### src/rtl/fan_ctrl_pkg.sv
// Shared definitions for the fan speed controller.
// Holds the fixed datapath widths, the full-scale duty value, the widths of
// the signed error/sum arithmetic and the controller state encoding.
package fan_ctrl_pkg;

    // Duty width must match the PWM counter width of the fan PWM/tach stage.
    localparam int DUTY_W   = 10;
    localparam int RPM_W    = 16;
    localparam int DUTY_MAX = (2 ** DUTY_W) - 1;

    // err = target - rpm needs one extra bit for the sign; the sum of duty
    // and step needs one more so the clamp sees overflow in either direction.
    localparam int ERR_W = RPM_W + 1;
    localparam int SUM_W = RPM_W + 2;

    localparam logic [DUTY_W-1:0] DUTY_FULL = DUTY_W'(DUTY_MAX);

    typedef enum logic [1:0] {
        ST_OFF   = 2'd0,
        ST_KICK  = 2'd1,
        ST_RUN   = 2'd2,
        ST_FAULT = 2'd3
    } fan_state_t;

endpackage

### src/rtl/fan_step_calc.sv
// Combinational integral step for the fan regulator.
// Computes err = target_rpm - rpm, step = err >>> STEP_SHIFT with a minimum
// magnitude of one count whenever err is non-zero, and returns duty + step
// clamped to [MIN_DUTY, DUTY_MAX].
// Ports:
//   duty       - current registered duty
//   rpm        - measured tach count for this window
//   target_rpm - desired tach count per window
//   next_duty  - clamped duty to load on this sample
module fan_step_calc
    import fan_ctrl_pkg::*;
#(
    parameter int MIN_DUTY   = 128,
    parameter int STEP_SHIFT = 4
) (
    input  logic [DUTY_W-1:0] duty,
    input  logic [RPM_W-1:0]  rpm,
    input  logic [RPM_W-1:0]  target_rpm,
    output logic [DUTY_W-1:0] next_duty
);

    localparam logic signed [SUM_W-1:0] MIN_S = SUM_W'(MIN_DUTY);
    localparam logic signed [SUM_W-1:0] MAX_S = SUM_W'(DUTY_MAX);

    logic signed [ERR_W-1:0] err_s;
    logic signed [ERR_W-1:0] shift_s;
    logic signed [ERR_W-1:0] step_s;
    logic signed [SUM_W-1:0] sum_s;

    // Error, floored shift, minimum-step correction, sum and clamp.
    always_comb begin
        err_s   = $signed({1'b0, target_rpm}) - $signed({1'b0, rpm});
        shift_s = err_s >>> STEP_SHIFT;
        // Small errors would otherwise shift to zero and the loop would never
        // settle on the last few counts; force a single-count nudge instead.
        if ((shift_s == {ERR_W{1'b0}}) && (err_s != {ERR_W{1'b0}})) begin
            if (err_s[ERR_W-1]) begin
                step_s = {ERR_W{1'b1}};
            end else begin
                step_s = {{(ERR_W-1){1'b0}}, 1'b1};
            end
        end else begin
            step_s = shift_s;
        end
        sum_s = $signed({{(SUM_W-DUTY_W){1'b0}}, duty})
              + $signed({{(SUM_W-ERR_W){step_s[ERR_W-1]}}, step_s});
        if (sum_s < MIN_S) begin
            next_duty = DUTY_W'(MIN_DUTY);
        end else if (sum_s > MAX_S) begin
            next_duty = DUTY_FULL;
        end else begin
            next_duty = sum_s[DUTY_W-1:0];
        end
    end

endmodule

### src/rtl/fan_speed_ctrl.sv
// Closed-loop fan controller producing the PWM duty (fan_speed) for the fan
// PWM/tach stage. Handles kick-start at full duty, integral regulation on
// each tach sample, stall detection into a sticky full-speed fault and a
// manual duty override.
// Ports:
//   host_clk, reset - clock and asynchronous active-high reset
//   enable          - level, 0 forces OFF
//   manual_mode     - level, 1 drives manual_duty and bypasses regulation
//   manual_duty     - duty used while manual_mode is high
//   target_rpm      - desired tach count per window, 0 turns the fan off
//   rpm_valid, rpm  - single-cycle tach sample strobe and its count
//   duty            - registered PWM duty
//   stalled         - registered, high while in FAULT
//   busy            - registered, high in KICK or RUN
module fan_speed_ctrl
    import fan_ctrl_pkg::*;
#(
    parameter int MIN_DUTY      = 128,
    parameter int START_DUTY    = 512,
    parameter int KICK_WINDOWS  = 2,
    parameter int STALL_WINDOWS = 3,
    parameter int STEP_SHIFT    = 4
) (
    input  logic              host_clk,
    input  logic              reset,
    input  logic              enable,
    input  logic              manual_mode,
    input  logic [DUTY_W-1:0] manual_duty,
    input  logic [RPM_W-1:0]  target_rpm,
    input  logic              rpm_valid,
    input  logic [RPM_W-1:0]  rpm,
    output logic [DUTY_W-1:0] duty,
    output logic              stalled,
    output logic              busy
);

    localparam int KICK_CNT_W  = $clog2(KICK_WINDOWS + 1);
    localparam int STALL_CNT_W = $clog2(STALL_WINDOWS + 1);

    fan_state_t             state_r;
    logic [DUTY_W-1:0]      duty_r;
    logic                   stalled_r;
    logic                   busy_r;
    logic [KICK_CNT_W-1:0]  kick_cnt_r;
    logic [STALL_CNT_W-1:0] stall_cnt_r;
    logic [DUTY_W-1:0]      next_duty_s;
    logic                   tgt_zero_s;

    assign tgt_zero_s = (target_rpm == {RPM_W{1'b0}});

    fan_step_calc #(
        .MIN_DUTY   (MIN_DUTY),
        .STEP_SHIFT (STEP_SHIFT)
    ) u_step (
        .duty       (duty_r),
        .rpm        (rpm),
        .target_rpm (target_rpm),
        .next_duty  (next_duty_s)
    );

    // Controller FSM; outputs are loaded from the next state on the same edge.
    always_ff @(posedge host_clk or posedge reset) begin
        if (reset) begin
            state_r     <= ST_OFF;
            duty_r      <= {DUTY_W{1'b0}};
            stalled_r   <= 1'b0;
            busy_r      <= 1'b0;
            kick_cnt_r  <= {KICK_CNT_W{1'b0}};
            stall_cnt_r <= {STALL_CNT_W{1'b0}};
        end else if (manual_mode) begin
            state_r     <= ST_OFF;
            duty_r      <= manual_duty;
            stalled_r   <= 1'b0;
            busy_r      <= 1'b0;
            kick_cnt_r  <= {KICK_CNT_W{1'b0}};
            stall_cnt_r <= {STALL_CNT_W{1'b0}};
        end else if (!enable) begin
            state_r     <= ST_OFF;
            duty_r      <= {DUTY_W{1'b0}};
            stalled_r   <= 1'b0;
            busy_r      <= 1'b0;
            kick_cnt_r  <= {KICK_CNT_W{1'b0}};
            stall_cnt_r <= {STALL_CNT_W{1'b0}};
        end else begin
            case (state_r)
                ST_OFF: begin
                    stalled_r   <= 1'b0;
                    kick_cnt_r  <= {KICK_CNT_W{1'b0}};
                    stall_cnt_r <= {STALL_CNT_W{1'b0}};
                    if (!tgt_zero_s) begin
                        state_r <= ST_KICK;
                        duty_r  <= DUTY_FULL;
                        busy_r  <= 1'b1;
                    end else begin
                        duty_r  <= {DUTY_W{1'b0}};
                        busy_r  <= 1'b0;
                    end
                end
                ST_KICK: begin
                    stalled_r   <= 1'b0;
                    stall_cnt_r <= {STALL_CNT_W{1'b0}};
                    // Turning off takes precedence over a sample on the same cycle.
                    if (tgt_zero_s) begin
                        state_r    <= ST_OFF;
                        duty_r     <= {DUTY_W{1'b0}};
                        busy_r     <= 1'b0;
                        kick_cnt_r <= {KICK_CNT_W{1'b0}};
                    end else if (rpm_valid && (kick_cnt_r == KICK_CNT_W'(KICK_WINDOWS - 1))) begin
                        state_r    <= ST_RUN;
                        duty_r     <= DUTY_W'(START_DUTY);
                        busy_r     <= 1'b1;
                        kick_cnt_r <= KICK_CNT_W'(KICK_WINDOWS);
                    end else begin
                        duty_r <= DUTY_FULL;
                        busy_r <= 1'b1;
                        if (rpm_valid && (kick_cnt_r != KICK_CNT_W'(KICK_WINDOWS))) begin
                            kick_cnt_r <= kick_cnt_r + KICK_CNT_W'(1);
                        end
                    end
                end
                ST_RUN: begin
                    if (tgt_zero_s) begin
                        state_r     <= ST_OFF;
                        duty_r      <= {DUTY_W{1'b0}};
                        stalled_r   <= 1'b0;
                        busy_r      <= 1'b0;
                        stall_cnt_r <= {STALL_CNT_W{1'b0}};
                    end else if (rpm_valid && (rpm == {RPM_W{1'b0}})
                                 && (stall_cnt_r == STALL_CNT_W'(STALL_WINDOWS - 1))) begin
                        state_r     <= ST_FAULT;
                        duty_r      <= DUTY_FULL;
                        stalled_r   <= 1'b1;
                        busy_r      <= 1'b0;
                        stall_cnt_r <= STALL_CNT_W'(STALL_WINDOWS);
                    end else if (rpm_valid) begin
                        duty_r    <= next_duty_s;
                        stalled_r <= 1'b0;
                        busy_r    <= 1'b1;
                        if (rpm != {RPM_W{1'b0}}) begin
                            stall_cnt_r <= {STALL_CNT_W{1'b0}};
                        end else if (stall_cnt_r != STALL_CNT_W'(STALL_WINDOWS)) begin
                            stall_cnt_r <= stall_cnt_r + STALL_CNT_W'(1);
                        end
                    end else begin
                        stalled_r <= 1'b0;
                        busy_r    <= 1'b1;
                    end
                end
                ST_FAULT: begin
                    // Sticky: only manual_mode, !enable or reset leave FAULT.
                    duty_r    <= DUTY_FULL;
                    stalled_r <= 1'b1;
                    busy_r    <= 1'b0;
                end
                default: begin
                    state_r     <= ST_OFF;
                    duty_r      <= {DUTY_W{1'b0}};
                    stalled_r   <= 1'b0;
                    busy_r      <= 1'b0;
                    kick_cnt_r  <= {KICK_CNT_W{1'b0}};
                    stall_cnt_r <= {STALL_CNT_W{1'b0}};
                end
            endcase
        end
    end

    assign duty    = duty_r;
    assign stalled = stalled_r;
    assign busy    = busy_r;

endmodule
### config.mk
export PLATFORM = asap7
export DESIGN_NAME = fan_speed_ctrl
export DESIGN_NICKNAME = d
export VERILOG_FILES = /design/src/rtl/fan_ctrl_pkg.sv /design/src/rtl/fan_step_calc.sv /design/src/rtl/fan_speed_ctrl.sv
export SDC_FILE = /design/constraint.sdc
export NUM_CORES = 1
export LEC_CHECK = 0
export BUFFER_PORTS_ARGS = -buffer_cell BUFx3_ASAP7_75t_R
export CORE_AREA = 0.8 0.8 11.8 12
export CORNER = BC
export DETAILED_ROUTE_END_ITERATION = 10
export DIE_AREA = 0 0 12.6 12.8
export HOLD_SLACK_MARGIN = 8.0
export RECOVER_POWER = 25
export SLEW_MARGIN = 20
export SYNTH_ARGS = -nofsm -noshare
export SYNTH_HDL_FRONTEND = slang
export SYNTH_SLANG_ARGS = --single-unit
### constraint.sdc
# times in ps, capacitances in fF
create_clock -name host_clk -period 680 [get_ports host_clk]
set_clock_uncertainty 15 [all_clocks]
set_input_delay 34 -clock host_clk [delete_from_list [all_inputs] [get_ports host_clk]]
set_output_delay 34 -clock host_clk [all_outputs]
set_load 0.5 [all_outputs]
* Word-level counts from Yosys, hierarchy flattened
Cells that the tools add are included.
** Cells by class
- $add $sub $neg :: 4
- Magnitude comparators :: 2
- Eq/ne operators :: 16
- Muxes and demuxes :: 46
- Reductions and logical operators :: 15
** Operator list (number)
- two-way mux 10 bit :: 9
- case mux 10 bit (4 select lines) :: 1
- two-way mux 2 bit :: 19
- two-way mux 17 bit :: 2
- logical NOT 16 bit :: 2
- adder 11 x 17 -> 18 bit :: 1
- > comparator 18 x 11 -> 1 bit (second input constant) :: 1
- < comparator 18 x 9 -> 1 bit (second input constant) :: 1
- logical NOT 17 bit :: 1
- nonzero test 17 bit :: 1
- subtractor 16 x 16 -> 17 bit :: 1
- nonzero test 16 bit :: 1
- != test 6 bit (second input constant) :: 2
- != test 5 bit (second input constant) :: 2
- two-way mux 1 bit :: 9
- two-way mux 9 bit :: 1
- case mux 2 bit (2 select lines) :: 2
- != test 7 bit (second input constant) :: 1
- equality test 2 bit (second input constant) :: 3
- case mux 1 bit (3 select lines) :: 2
- case mux 2 bit (3 select lines) :: 1
- logical AND 1 bit :: 5
- != test 5 x 1 -> 1 bit (second input constant) :: 1
- adder 2 x 1 -> 2 bit (second input constant) :: 2
- other kinds (10) :: 12
** Storage, ports and cells
- Bits in registers :: 18
- Bits of input ports :: 47
- Output and inout bits :: 12
- Logic and storage cells :: 89

* Logic depth before layout (Yosys ltp)
Gate-level depths: netlist of run 1.
- Depth in word-level cells :: 14
- Gate-level depth with buffers :: 21
- Gate-level depth less buffers :: 20

* By module
From an unflattened synthesis of run 1, not the netlist that was laid out.
** Second synthesis, totals
- Cell total of the unflattened synthesis :: 378
- Area, all modules :: 45.781 µm²
** Modules (own cells, without submodules)
- fan_step_calc :: instances 1, cells an instance 241, area each 27.775 µm², sequential area each 0.000 µm²
- fan_speed_ctrl :: instances 1, cells an instance 137, area each 18.006 µm², sequential area each 6.823 µm²

* Worst setup path before layout of run 1
Ideal clock, no wire load.
- Path type :: input to register
- Start :: in rpm[5]
- End :: reg duty_r[9] (netlist: duty[9])
- Library setup time :: 5.9 ps
- Arrival time :: 544.3 ps
- Required time :: 659.1 ps
- Setup slack :: 114.8 ps
- Stages on the path :: 20
- Path buffers :: 0
- Cell sequence :: XNOR2x2 AND2x4 OA211x2 AOI211x1 XOR2x2 AND2x2 AND5x1 AND5x1 OR2x2 AND2x2 FAx1 MAJx2 MAJx2 MAJx2 AO222x2 OA211x2 AO222x2 OA31x2 OR4x1 AO222x2
** Between the ends
- Word-level cells in the longest chain between the ends :: 14
- Elaborated cells on any way between the ends :: 21
- Classes of those cells :: add/sub: 2; order compare: 2; eq/ne: 1; mux: 10; reduce/logical: 6
** RTL lines
- from (decl) :: RTL line fan_speed_ctrl.sv:31 : input logic [RPM_W-1:0] rpm,
- subtractor 16 x 16 -> 17 bit :: RTL line fan_step_calc.sv:32 : err_s = $signed({1'b0, target_rpm}) - $signed({1'b0, rpm});
- logical NOT 17 bit or nonzero test 17 bit (tied branches) :: RTL line fan_step_calc.sv:36 : if ((shift_s == {ERR_W{1'b0}}) && (err_s != {ERR_W{1'b0}})) begin
- logical AND 1 bit :: RTL line fan_step_calc.sv:36
- two-way mux 17 bit :: RTL line fan_step_calc.sv:36
- adder 11 x 17 -> 18 bit :: RTL line fan_step_calc.sv:46 : + $signed({{(SUM_W-ERR_W){step_s[ERR_W-1]}}, step_s});
- > comparator 18 x 11 -> 1 bit :: RTL line fan_step_calc.sv:49 : end else if (sum_s > MAX_S) begin
- two-way mux 10 bit :: RTL line fan_step_calc.sv:49
- two-way mux 10 bit :: RTL line fan_step_calc.sv:47 : if (sum_s < MIN_S) begin
- two-way mux 10 bit :: RTL line fan_speed_ctrl.sv:135 : end else if (rpm_valid) begin
- two-way mux 10 bit :: RTL line fan_speed_ctrl.sv:128 : end else if (rpm_valid && (rpm == {RPM_W{1'b0}})
- two-way mux 10 bit :: RTL line fan_speed_ctrl.sv:122 : if (tgt_zero_s) begin
- case mux 10 bit (4 select lines) :: RTL line fan_speed_ctrl.sv:85 : case (state_r)
- two-way mux 10 bit :: RTL line fan_speed_ctrl.sv:77 : end else if (!enable) begin
- two-way mux 10 bit :: RTL line fan_speed_ctrl.sv:70 : end else if (manual_mode) begin
- to (signal assigned) :: RTL line fan_speed_ctrl.sv:72 : duty_r <= manual_duty;
- to (signal assigned) :: RTL line fan_speed_ctrl.sv:79 : duty_r <= {DUTY_W{1'b0}};
- to (signal assigned) :: RTL line fan_speed_ctrl.sv:124 : duty_r <= {DUTY_W{1'b0}};
- to (decl) :: RTL line fan_speed_ctrl.sv:41 : logic [DUTY_W-1:0] duty_r;
Parallel ways exist; a longest one is shown, timed or not. The select of a mux whose other input is x is not followed.
A chain may end at the register's enable or synchronous reset.

* Worst setup path in the final report of run 1
- Start :: in target_rpm[5]
- End :: reg duty_r[9] (netlist: duty[9])
** Between the ends
- Word-level cells in the longest chain between the ends :: 14
- Elaborated cells on any way between the ends :: 21
- Classes of those cells :: add/sub: 2; order compare: 2; eq/ne: 1; mux: 12; reduce/logical: 4
** RTL lines
- from (decl) :: RTL line fan_speed_ctrl.sv:29 : input logic [RPM_W-1:0] target_rpm,
- subtractor 16 x 16 -> 17 bit :: RTL line fan_step_calc.sv:32
- logical NOT 17 bit or nonzero test 17 bit (tied branches) :: RTL line fan_step_calc.sv:36
- logical AND 1 bit :: RTL line fan_step_calc.sv:36
- two-way mux 17 bit :: RTL line fan_step_calc.sv:36
- adder 11 x 17 -> 18 bit :: RTL line fan_step_calc.sv:46
- > comparator 18 x 11 -> 1 bit :: RTL line fan_step_calc.sv:49
- two-way mux 10 bit :: RTL line fan_step_calc.sv:49
- two-way mux 10 bit :: RTL line fan_step_calc.sv:47
- two-way mux 10 bit :: RTL line fan_speed_ctrl.sv:135
- two-way mux 10 bit :: RTL line fan_speed_ctrl.sv:128
- two-way mux 10 bit :: RTL line fan_speed_ctrl.sv:122
- case mux 10 bit (4 select lines) :: RTL line fan_speed_ctrl.sv:85
- two-way mux 10 bit :: RTL line fan_speed_ctrl.sv:77
- two-way mux 10 bit :: RTL line fan_speed_ctrl.sv:70
Parallel ways exist; a longest one is shown, timed or not. The select of a mux whose other input is x is not followed.

==> results of run 1 <==
[what timing repair did]
| action | 4_1_cts | 5_1_grt |
|---|---|---|
| hold buffers | 20 | 0 |
| hold endpoints to repair | 28 | 0 |
| gates resized for setup | 0 | 0 |
[area by class of cell]
| type | instances | area, µm² | share of cell area |
|---|---|---|---|
| Clock buffer | 4 | 0.481 | 0.00847 |
| Sequential cell | 18 | 6.82 | 0.120 |
| Inverter | 52 | 2.27 | 0.0401 |
| Timing Repair Buffer | 78 | 6.52 | 0.115 |
| Multi-Input combinational cell | 308 | 37.5 | 0.661 |
| Tie cell | 18 | 0.787 | 0.0139 |
| Tap cell | 82 | 2.39 | 0.0421 |
[layout by cell type (no fill, tap or decap), types with 4 or more instances in the layout]
master / synthesis / layout
BUFx3: 0 / 57
INVx1: 52 / 52
XNOR2x2: 34 / 34
AND2x2: 30 / 30
AO21x1: 29 / 29
AND3x1: 24 / 24
BUFx2: 7 / 21
DFFASRHQNx1: 18 / 18
TIEHIx1: 1 / 18
NAND2x1: 16 / 16
NOR2x1: 14 / 14
OR3x1: 13 / 13
OA211x2: 13 / 13
MAJx2: 13 / 13
OA21x2: 12 / 12
AO211x2: 11 / 11
AO222x2: 11 / 11
OR4x1: 10 / 10
OR2x2: 10 / 10
AOI21x1: 8 / 8
OAI21x1: 7 / 7
XOR2x2: 7 / 7
AO22x1: 6 / 6
AO31x2: 6 / 6
AND4x1: 5 / 5
OA31x2: 4 / 4
AO221x1: 4 / 4
[stage by stage]
stage / utilization / power (mW) / cells
2_1_floorplan: - / 0.184 / 403
3_3_place_gp: 0.452 / 0.208 / 536
3_5_place_dp: 0.452 / 0.209 / 536
4_1_cts: 0.468 / 0.242 / 560
5_1_grt: 0.468 / 0.250 / 560
6_report: 0.468 / 0.241 / 560
[registers in the layout, indices dropped and copies added, names as in the netlist]
signal,flops
stalled,1
kick_cnt_r,2
stall_cnt_r,2
busy,1
duty,10
state_r,2
[how the worst max path moves through the flow]
stage / startpoint / end / slack [ps] / depth (start not counted)
after floorplan: rpm[5] / duty[9]$_DFFE_PP0P_ / 115 / 20
after global placement: target_rpm[5] / duty[9]$_DFFE_PP0P_ / 87 / 21
after detailed placement: target_rpm[5] / duty[9]$_DFFE_PP0P_ / 83 / 21
after CTS: target_rpm[5] / duty[9]$_DFFE_PP0P_ / 111 / 22
after global routing: target_rpm[5] / duty[9]$_DFFE_PP0P_ / 99 / 22
final: target_rpm[5] / duty[9]$_DFFE_PP0P_ / 111 / 22
[critical path, stage by stage]
cell and delay, ps:
BUFx3 13, XNOR2x2 29, AND2x4 17, OA211x2 28, AOI211x1 25, XOR2x2 40, AND2x2 16, AND5x1 29
AND5x1 32, OR2x2 18, AND2x2 16, FAx1 20, MAJx2 28, MAJx2 22, MAJx2 23, AO222x2 31
OA211x2 29, AO222x2 35, OA31x2 28, OR4x1 29, AO222x2 30, BUFx2 14
[metal layers]
layer	wire length, µm	up-vias	track usage
M1	-	1566	-
M2	436	2029	0.179
M3	500	145	0.161
M4	64	12	0.0163
M5	11	0	0.0102
M6	0	0	0
M7	0	-	0
[kinds of logic after synthesis]
logic type,Yosys count,share of synthesized area
compound gates,119,0.348
xor+xnor,44,0.151
fa+ha+maj,14,0.0405
buf+inv,59,0.0591
flops,18,0.145
other cells,1,0.000928
simple gates,131,0.257
[power by group]
group | switching (mW) | total (mW) | internal [mW]
Combinational | 0.0817 | 0.177 | 0.0955
Clock | 0.0131 | 0.0303 | 0.0172
Sequential | 0.00340 | 0.0334 | 0.0300
Total | 0.0982 | 0.241 | 0.143
==> qor.txt, run 1 <==
first-pass GRT wire length: 1.64 mm
Slew headroom: 0.661
Crit path arrival time: 590 ps
full die area: 161 µm²
number of hold violations in the final report: 0
Final ANT Viol Nets: 0
Avg WL per Cell: 1.81 µm
synth warn: 1
ranking of synthesized cells by area: DFFASRHQNx1, XNOR2x2, AND2x2
Die H: 12.8 µm
Avg Synthesized Cell Area: 0.122 µm²
post-CTS setup buffer count: 0
most frequent cell after synthesis: INVx1
top cell type's share of synthesized area: 0.145
leakage: 34.6 nW
initial core utilization: 0.389
worst hold start: manual_duty[7]
prevailing post-synth register cell: DFFASRHQNx1
Synth top cells by count: INVx1, XNOR2x2, AND2x2
# H-tree levels: 1
type of origin of the critical path: input port
Finished Cell Area: 56.8 µm²
worst hold margin: 9.05 ps
Async SR Flop Fraction: 1.00
RR Endpoint: duty[9]$_DFFE_PP0P_
worst hold path depth: 4
initial DRC count: 70
Root Driver: BUFx4
maximum VDD drop: 2.78 mV
Layout area overhead: 20.4%
drc violations: 0
crit path kind: input port to flip-flop
data required time at the worst endpoint: 701 ps
Crit Path Max Fanout: 9
setup ws final: 111 ps
FMAX: 1760 MHz
RePlAce Congestion: 0.560
distinct cell type count after synthesis: 38
Tcrit/Tclk final: 0.837
min Tclk post-route: 569 ps
fillers: 673
grt ovf: 0
Setup Total Neg Slack: 0 ps
Total Wirelength: 1.01 mm
worst reg2reg path depth: 13
core footprint: 121 µm²
Min-Delay Endpoint: duty[7]$_DFFE_PP0P_
Slew Viols, Final: 0
RR Startpoint: duty[0]$_DFFE_PP0P_
register area share after synthesis: 0.145
Buffers on Ports: 58
I/O pin count: 59
setup slack, reg-to-reg: 286 ps
HP Class: input port to flip-flop
Crit. End Element: flip-flop
clock slew at reported path FFs: 17 ps
Num CTS Buffers: 3
via count: 3752
area post-placement: 54.9 µm²
Yosys reg bits: 18
ratio of cells with drive above 1 in the final layout: 0.492
number of global-route vias before repair: 3567
Syn Inst Count: 386
area leader, netlist: DFFASRHQNx1
final count of negative-setup-slack endpoints: 0
Total GRT Usage: 0.0759
RSZ-0062 raised after global routing: no
clk sink count: 18
status: completed
max cap viols: 0
Power Density: 4240 nW/µm²
CTS Buffer Depth: 2
detailed placer's ending HPWL: 894 µm
Ant. Diodes: 0
pre-CTS worst setup slack: 82.8 ps
first-pass iteration count of the detailed router: 3
vias per inst: 6.70
Skew-Pair Late Insertion Delay: 39 ps
TritonCTS clock tree: done
chip width: 12.6 µm
worst slew pin tran: 108 ps
row count: 41
layout net count: 527
mapped cell area: 47.2 µm²
pin count of the biggest net entering global routing: 19
(Power assumes the default switching activity.)
==> run 2: changes to the inputs <==
- clock period: 680 -> 520 ps (I/O delays scaled with it)
==> run 2 against run 1 <==
Net effect: global-route usage is 0.85 points higher; clock power about the same; clock-buffer cell count shrank 1; cell count grew 17%; sequential power increased by 30%; critical path depth is the same; largest cell class unchanged; via count increased by 12%; first-iteration DRC count is 1.4% higher; highest routed layer unchanged; non-clock buffer count rose by 95.
==> qor.txt, run 2 (synthesized netlist as in run 1, its figures left out) <==
status: completed (unchanged)
clk sink count: 18 (unchanged)
leakage: 41.3 nW (was 34.6 nW)
Buffers on Ports: 58 (unchanged)
final count of negative-setup-slack endpoints: 0 (unchanged)
area post-placement: 62.1 µm² (was 54.9 µm²)
first-pass iteration count of the detailed router: 4 (was 3)
Internal: 0.220 mW (was 0.143 mW)
drc violations: 0 (unchanged)
part of the power in registers: 0.121 (was 0.138)
worst slew pin tran: 113 ps (was 108 ps)
type of origin of the critical path: input port (unchanged)
worst hold margin: 8.75 ps (was 9.05 ps)
Tcrit/Tclk final: 0.984
layout net count: 623 (was 527)
number of global-route vias before repair: 4023 (was 3567)
pin count of the biggest net entering global routing: 19 (unchanged)
total power: 0.360 mW (was 0.241 mW)
Power Density: 5520 nW/µm² (was 4240 nW/µm²)
Die H: 12.8 µm (unchanged)
most frequent cells in the layout: BUFx3, INVx1, XNOR2x2 (unchanged)
pre-CTS worst setup slack: -23.7 ps (was 82.8 ps)
dpl cells: 615 (was 536)
crit path kind: input port to flip-flop (unchanged)
CTS Buffer Depth: 2 (unchanged)
Avg WL per Cell: 1.71 µm (was 1.81 µm)
Slew Viols, Final: 0 (unchanged)
Ant. Diodes: 0 (unchanged)
Total Wirelength: 1.12 mm (was 1.01 mm)
core footprint: 121 µm² (unchanged)
clock slew at reported path FFs: 15 ps (was 17 ps)
Final ANT Viol Nets: 0 (unchanged)
number of hold violations in the final report: 0 (unchanged)
RePlAce Congestion: 0.529 (was 0.560)
initial core utilization: 0.389 (unchanged)
Setup Total Neg Slack: 0 ps (unchanged)
HP Class: input port to async pin (was input port to flip-flop)
maximum VDD drop: 3.12 mV (was 2.78 mV)
switching share of power: 0.389 (was 0.408)
vias per inst: 6.41 (was 6.70)
FMAX: 1950 MHz
Crit path arrival time: 532 ps (was 590 ps)
ratio of cells with drive above 1 in the final layout: 0.576 (was 0.492)
max cap viols: 0 (unchanged)
max FFs per register: 10 (unchanged)
row count: 41 (unchanged)
data required time at the worst endpoint: 540 ps (was 701 ps)
detailed placer's ending HPWL: 978 µm (was 894 µm)
most common cell after layout, fill and taps aside: BUFx3 (unchanged)
Root Driver: BUFx4 (unchanged)
chip width: 12.6 µm (unchanged)
first-pass GRT wire length: 1.82 mm (was 1.64 mm)
# H-tree levels: 1 (unchanged)
full die area: 161 µm² (unchanged)
Slew headroom: 0.646 (was 0.661)
fin util: 0.538 (was 0.468)
Crit. End Element: flip-flop (unchanged)
fillers: 688 (was 673)
CP cell instances: BUFx3 > XNOR2x1 > OA211x2 > OA31x2 > OR3x1 > AOI211x1 > OR3x1 > AND5x1 > AND5x1 > OR2x2 > AND2x4 > FAx1 > MAJx2 > MAJx2 > MAJx2 > AO222x2 > OA211x2 > AO222x2 > OA31x2 > OR3x1 > AO222x2 > BUFx2 (was BUFx3 > XNOR2x2 > AND2x4 > OA211x2 > AOI211x1 > XOR2x2 > AND2x2 > AND5x1 > AND5x1 > OR2x2 > AND2x2 > FAx1 > MAJx2 > MAJx2 > MAJx2 > AO222x2 > OA211x2 > AO222x2 > OA31x2 > OR4x1 > AO222x2 > BUFx2)
I/O pin count: 59 (unchanged)
grt ovf: 0 (unchanged)
min Tclk post-route: 512 ps
count of non-filler cells in the finished layout: 655 (was 560)
number of gates resized after CTS: 0 (unchanged)
setup ws final: 8.31 ps (was 111 ps)
Layout area overhead: 38.4% (was 20.4%)
Logic pwr share: 0.795 (was 0.736)
P_sw: 0.140 mW (was 0.0982 mW)
initial DRC count: 71 (was 70)
Total GRT Usage: 0.0843 (was 0.0759)
via count: 4200 (was 3752)
TritonCTS clock tree: done (unchanged)
slowest stage cell, crit path: AO222x2 (was XOR2x2)
Critical Path Max Stage Delay: 36 ps (was 40 ps)
Num CTS Buffers: 3 (unchanged)
Crit Path Max Fanout: 5 (was 9)
Skew-Pair Late Insertion Delay: 38 ps (was 39 ps)
clock power share: 0.084 (was 0.126)
Finished Cell Area: 65.2 µm² (was 56.8 µm²)
[run 2: critical path, delay by kind of cell]
family / cells / cell delay (ps)
AO/OA/AOI/OAI: 8 / 210
XOR/XNOR: 1 / 18
adder cells (fa/ha/maj): 4 / 92
buffers and inverters: 2 / 26
AND/OR/NAND/NOR: 7 / 157
[run 2: path summary, 6_finish.rpt]
kind / endpoint / cells past startpoint / slack [ps] / start
worst max-delay path: duty[8]$_DFFE_PP0P_ / 22 / 8 / target_rpm[4]
worst min-delay path: duty[1]$_DFFE_PP0P_ / 3 / 9 / reset
worst max register to register: duty[8]$_DFFE_PP0P_ / 13 / 139 / duty[0]$_DFFE_PP0P_
worst min register to register: kick_cnt_r[1]$_DFFE_PP0P_ / 2 / 36 / kick_cnt_r[0]$_DFFE_PP0P_
max in group asynchronous: stall_cnt_r[1]$_DFFE_PP0P_ / 3 / 461 / reset
min in group host_clk: duty[9]$_DFFE_PP0P_ / 3 / 11 / manual_mode
[run 2: power groups by stage]
stage	sequential, mW	clock [mW]	combinational (mW)
4_1_cts	0.0435	0.0305	0.282
3_3_place_gp	0.0444	0	0.273
5_1_grt	0.0438	0.0321	0.298
6_report	0.0435	0.0301	0.286
3_5_place_dp	0.0443	0	0.276
2_1_floorplan	0.0435	0	0.197
[run 2: final cells by class]
class | count | area, µm² | area share
flip-flops and latches | 18 | 6.82 | 0.105
well taps | 82 | 2.39 | 0.0366
tie cells | 18 | 0.787 | 0.0121
repair buffers | 173 | 14.9 | 0.228
multi-input cells | 309 | 37.8 | 0.579
inverters | 52 | 2.27 | 0.0349
clock buffers | 3 | 0.306 | 0.00469
[run 2: routing by layer]
layer,routed length (µm),track usage
M3,608,0.195
M6,0,0
M7,0,0
M5,13,0.0130
M2,433,0.179
M4,65,0.0170
[run 2: repair_timing]
action                                 CTS  global route
setup buffers                            0             4
hold buffers                            32             1
setup endpoints to repair                0             2
endpoints found under the hold margin   33             1
==> run 3: changes to the inputs <==
- CORE_AREA: 0.8 0.8 11.8 12 -> 1.5 1.5 12.5 12.7
- DIE_AREA: 0 0 12.6 12.8 -> 0 0 14 14.2
==> run 3 against run 2 <==
Net effect: sequential share of layout area barely moved; hold slack improved by 0.68 ps; total power fell by 0.60%; core utilization rose by 0.084 points; die area increased by 23%; cell area grew 0.16%; global-route usage is 1.5 points lower; cell count did not move; sequential cell count stayed put; first-iteration DRC count up 51%; critical path depth grew 1; critical path type unchanged.
==> qor.txt, run 3 (synthesized netlist as in run 1, its figures left out) <==
Total Wirelength: 1.15 mm (was 1.12 mm)
setup slack, reg-to-reg: 141 ps (was 139 ps)
Total GRT Usage: 0.0694 (was 0.0843)
row count: 41 (unchanged)
worst slew pin tran: 111 ps (was 113 ps)
HP Class: input port to async pin (unchanged)
data required time at the worst endpoint: 540 ps (about the same)
Final ANT Viol Nets: 0 (unchanged)
grt ovf: 0 (unchanged)
pre-CTS worst setup slack: -24.4 ps (was -23.7 ps)
slowest stage cell, crit path: AO222x2 (unchanged)
max cap viols: 0 (unchanged)
FMAX: 1970 MHz (was 1950 MHz)
Slew headroom: 0.652 (was 0.646)
most common cell after layout, fill and taps aside: BUFx3 (unchanged)
status: completed (unchanged)
Crit Path Max Fanout: 5 (unchanged)
clock slew at reported path FFs: 15 ps (about the same)
count of non-filler cells in the finished layout: 655 (unchanged)
leakage: 41.4 nW (was 41.3 nW)
CTS Buffer Depth: 2 (unchanged)
worst reg2reg path depth: 13 (unchanged)
fillers: 686 (was 688)
Power Density: 5470 nW/µm² (was 5520 nW/µm²)
drc violations: 0 (unchanged)
type of origin of the critical path: input port (unchanged)
Multi-input gate area: 37.8 µm² (unchanged)
pin count of the biggest net entering global routing: 19 (unchanged)
Num CTS Buffers: 3 (unchanged)
most frequent cells in the layout: BUFx3, INVx1, XNOR2x2 (unchanged)
Ant. Diodes: 0 (unchanged)
setup ws final: 12.2 ps (was 8.31 ps)
Root Driver: BUFx4 (unchanged)
number of hold violations in the final report: 0 (unchanged)
Slew Viols, Final: 0 (unchanged)
full die area: 199 µm² (was 161 µm²)
Buffers on Ports: 58 (unchanged)
crit path kind: input port to flip-flop (unchanged)
Crit path arrival time: 528 ps (was 532 ps)
I/O pin count: 59 (unchanged)
Worst Setup SP: rpm[5] (was target_rpm[4])
Skew-Pair Late Insertion Delay: 38 ps (about the same)
via count: 4206 (was 4200)
# H-tree levels: 1 (unchanged)
Seq. cell area: 6.82 µm² (unchanged)
CP cell instances: BUFx3 > XNOR2x2 > AND2x4 > OA211x2 > AOI211x1 > BUFx3 > OA21x2 > OA21x2 > AO21x1 > AND5x1 > OR2x2 > AND2x4 > FAx1 > MAJx2 > MAJx2 > MAJx2 > AO222x2 > OA211x2 > AO222x2 > OA31x2 > AO211x2 > AO222x2 > BUFx2 (was BUFx3 > XNOR2x1 > OA211x2 > OA31x2 > OR3x1 > AOI211x1 > OR3x1 > AND5x1 > AND5x1 > OR2x2 > AND2x4 > FAx1 > MAJx2 > MAJx2 > MAJx2 > AO222x2 > OA211x2 > AO222x2 > OA31x2 > OR3x1 > AO222x2 > BUFx2)
detailed placer's ending HPWL: 1.01 mm (was 978 µm)
chip width: 14 µm (was 12.6 µm)
ratio of cells with drive above 1 in the final layout: 0.579 (was 0.576)
RePlAce Congestion: 0.521 (was 0.529)
max FFs per register: 10 (unchanged)
vias per inst: 6.42 (was 6.41)
TritonCTS clock tree: done (unchanged)
Layout area overhead: 38.6% (was 38.4%)
Critical Path Max Stage Delay: 36 ps (about the same)
first-pass GRT wire length: 1.85 mm (was 1.82 mm)
Avg WL per Cell: 1.76 µm (was 1.71 µm)
first-pass iteration count of the detailed router: 4 (unchanged)
Die H: 14.2 µm (was 12.8 µm)
layout net count: 623 (unchanged)
RR Startpoint: duty[0]$_DFFE_PP0P_ (unchanged)
Crit. End Element: flip-flop (unchanged)
initial core utilization: 0.389 (unchanged)
clk sink count: 18 (unchanged)
Tcrit/Tclk final: 0.977 (was 0.984)
dpl cells: 615 (unchanged)
number of global-route vias before repair: 4023 (unchanged)
final count of negative-setup-slack endpoints: 0 (unchanged)
min Tclk post-route: 508 ps (was 512 ps)
RSZ-0062 raised after global routing: no
maximum VDD drop: 2.99 mV (was 3.12 mV)
core footprint: 121 µm² (unchanged)
initial DRC count: 107 (was 71)
==> run 3: cell count changes in the layout (fill, tap and decap cells not counted) <==
| cell | previous run | this run |
|---|---|---|
| BUFx6f | 4 | 5 |
| INVx2 | 0 | 2 |
| BUFx2 | 33 | 32 |
| INVx1 | 52 | 50 |
==> run 3: final timing paths <==
check,to
max reg2reg,duty[2]$_DFFE_PP0P_
max,duty[2]$_DFFE_PP0P_
max in group asynchronous,stall_cnt_r[1]$_DFFE_PP0P_
min,duty[1]$_DFFE_PP0P_
min in group host_clk,duty[9]$_DFFE_PP0P_
min reg2reg,kick_cnt_r[1]$_DFFE_PP0P_
==> run 3: area by class of cell <==
cell class / count / share of cell area
Tie cell: 18 / 0.0120
Timing Repair Buffer: 173 / 0.229
Tap cell: 82 / 0.0366
Clock buffer: 3 / 0.00469
Multi-Input combinational cell: 309 / 0.578
Inverter: 52 / 0.0353
Sequential cell: 18 / 0.104
==> run 3: per-stage QoR <==
step	instance area [µm²]	power [mW]	hold WS (ps)	setup TNS, ps	utilization
6_report	65.3	0.358	9.43	0	0.539
5_1_grt	65.3	0.372	11.9	0	0.539
4_1_cts	64.7	0.356	8.94	0	0.534
3_5_place_dp	62.1	0.320	31.8	-175	0.512
3_3_place_gp	62.1	0.318	31.5	-136	0.512
2_1_floorplan	48.0	0.241	20.5	-163	-
==> run 3: per-layer routing <==
layer	routed length (µm)	vias to the layer above	track usage	share of wire
M2	453	2283	0.149	0.39
M1	-	1758	-	-
M3	601	148	0.157	0.52
M5	19	0	0.0114	0.017
M7	0	-	0	0
M6	0	0	0	0
M4	77	17	0.0151	0.067
==> run 3: worst max-delay path: cells and delay by family <==
family | cells | cell delay, ps
and+or+nand+nor | 4 | 79
xor gates and xnor gates | 1 | 26
buffers and inverters | 3 | 44
AOI/OAI and AO/OA | 11 | 257
adders and majority gates | 4 | 91
==> run 3: power by group <==
part           leakage [nW]  internal, mW  switching, mW
sequential             1.99        0.0392        0.00433
clock                 0.228        0.0139         0.0158
combinational          39.2         0.166          0.119
==> run 3: what timing repair did <==
item | CTS | global route
hold buffers | 32 | 1
endpoints found under the setup margin | 0 | 9
resized for setup | 0 | 2
setup buffers | 0 | 5
endpoints found under the hold margin | 33 | 2
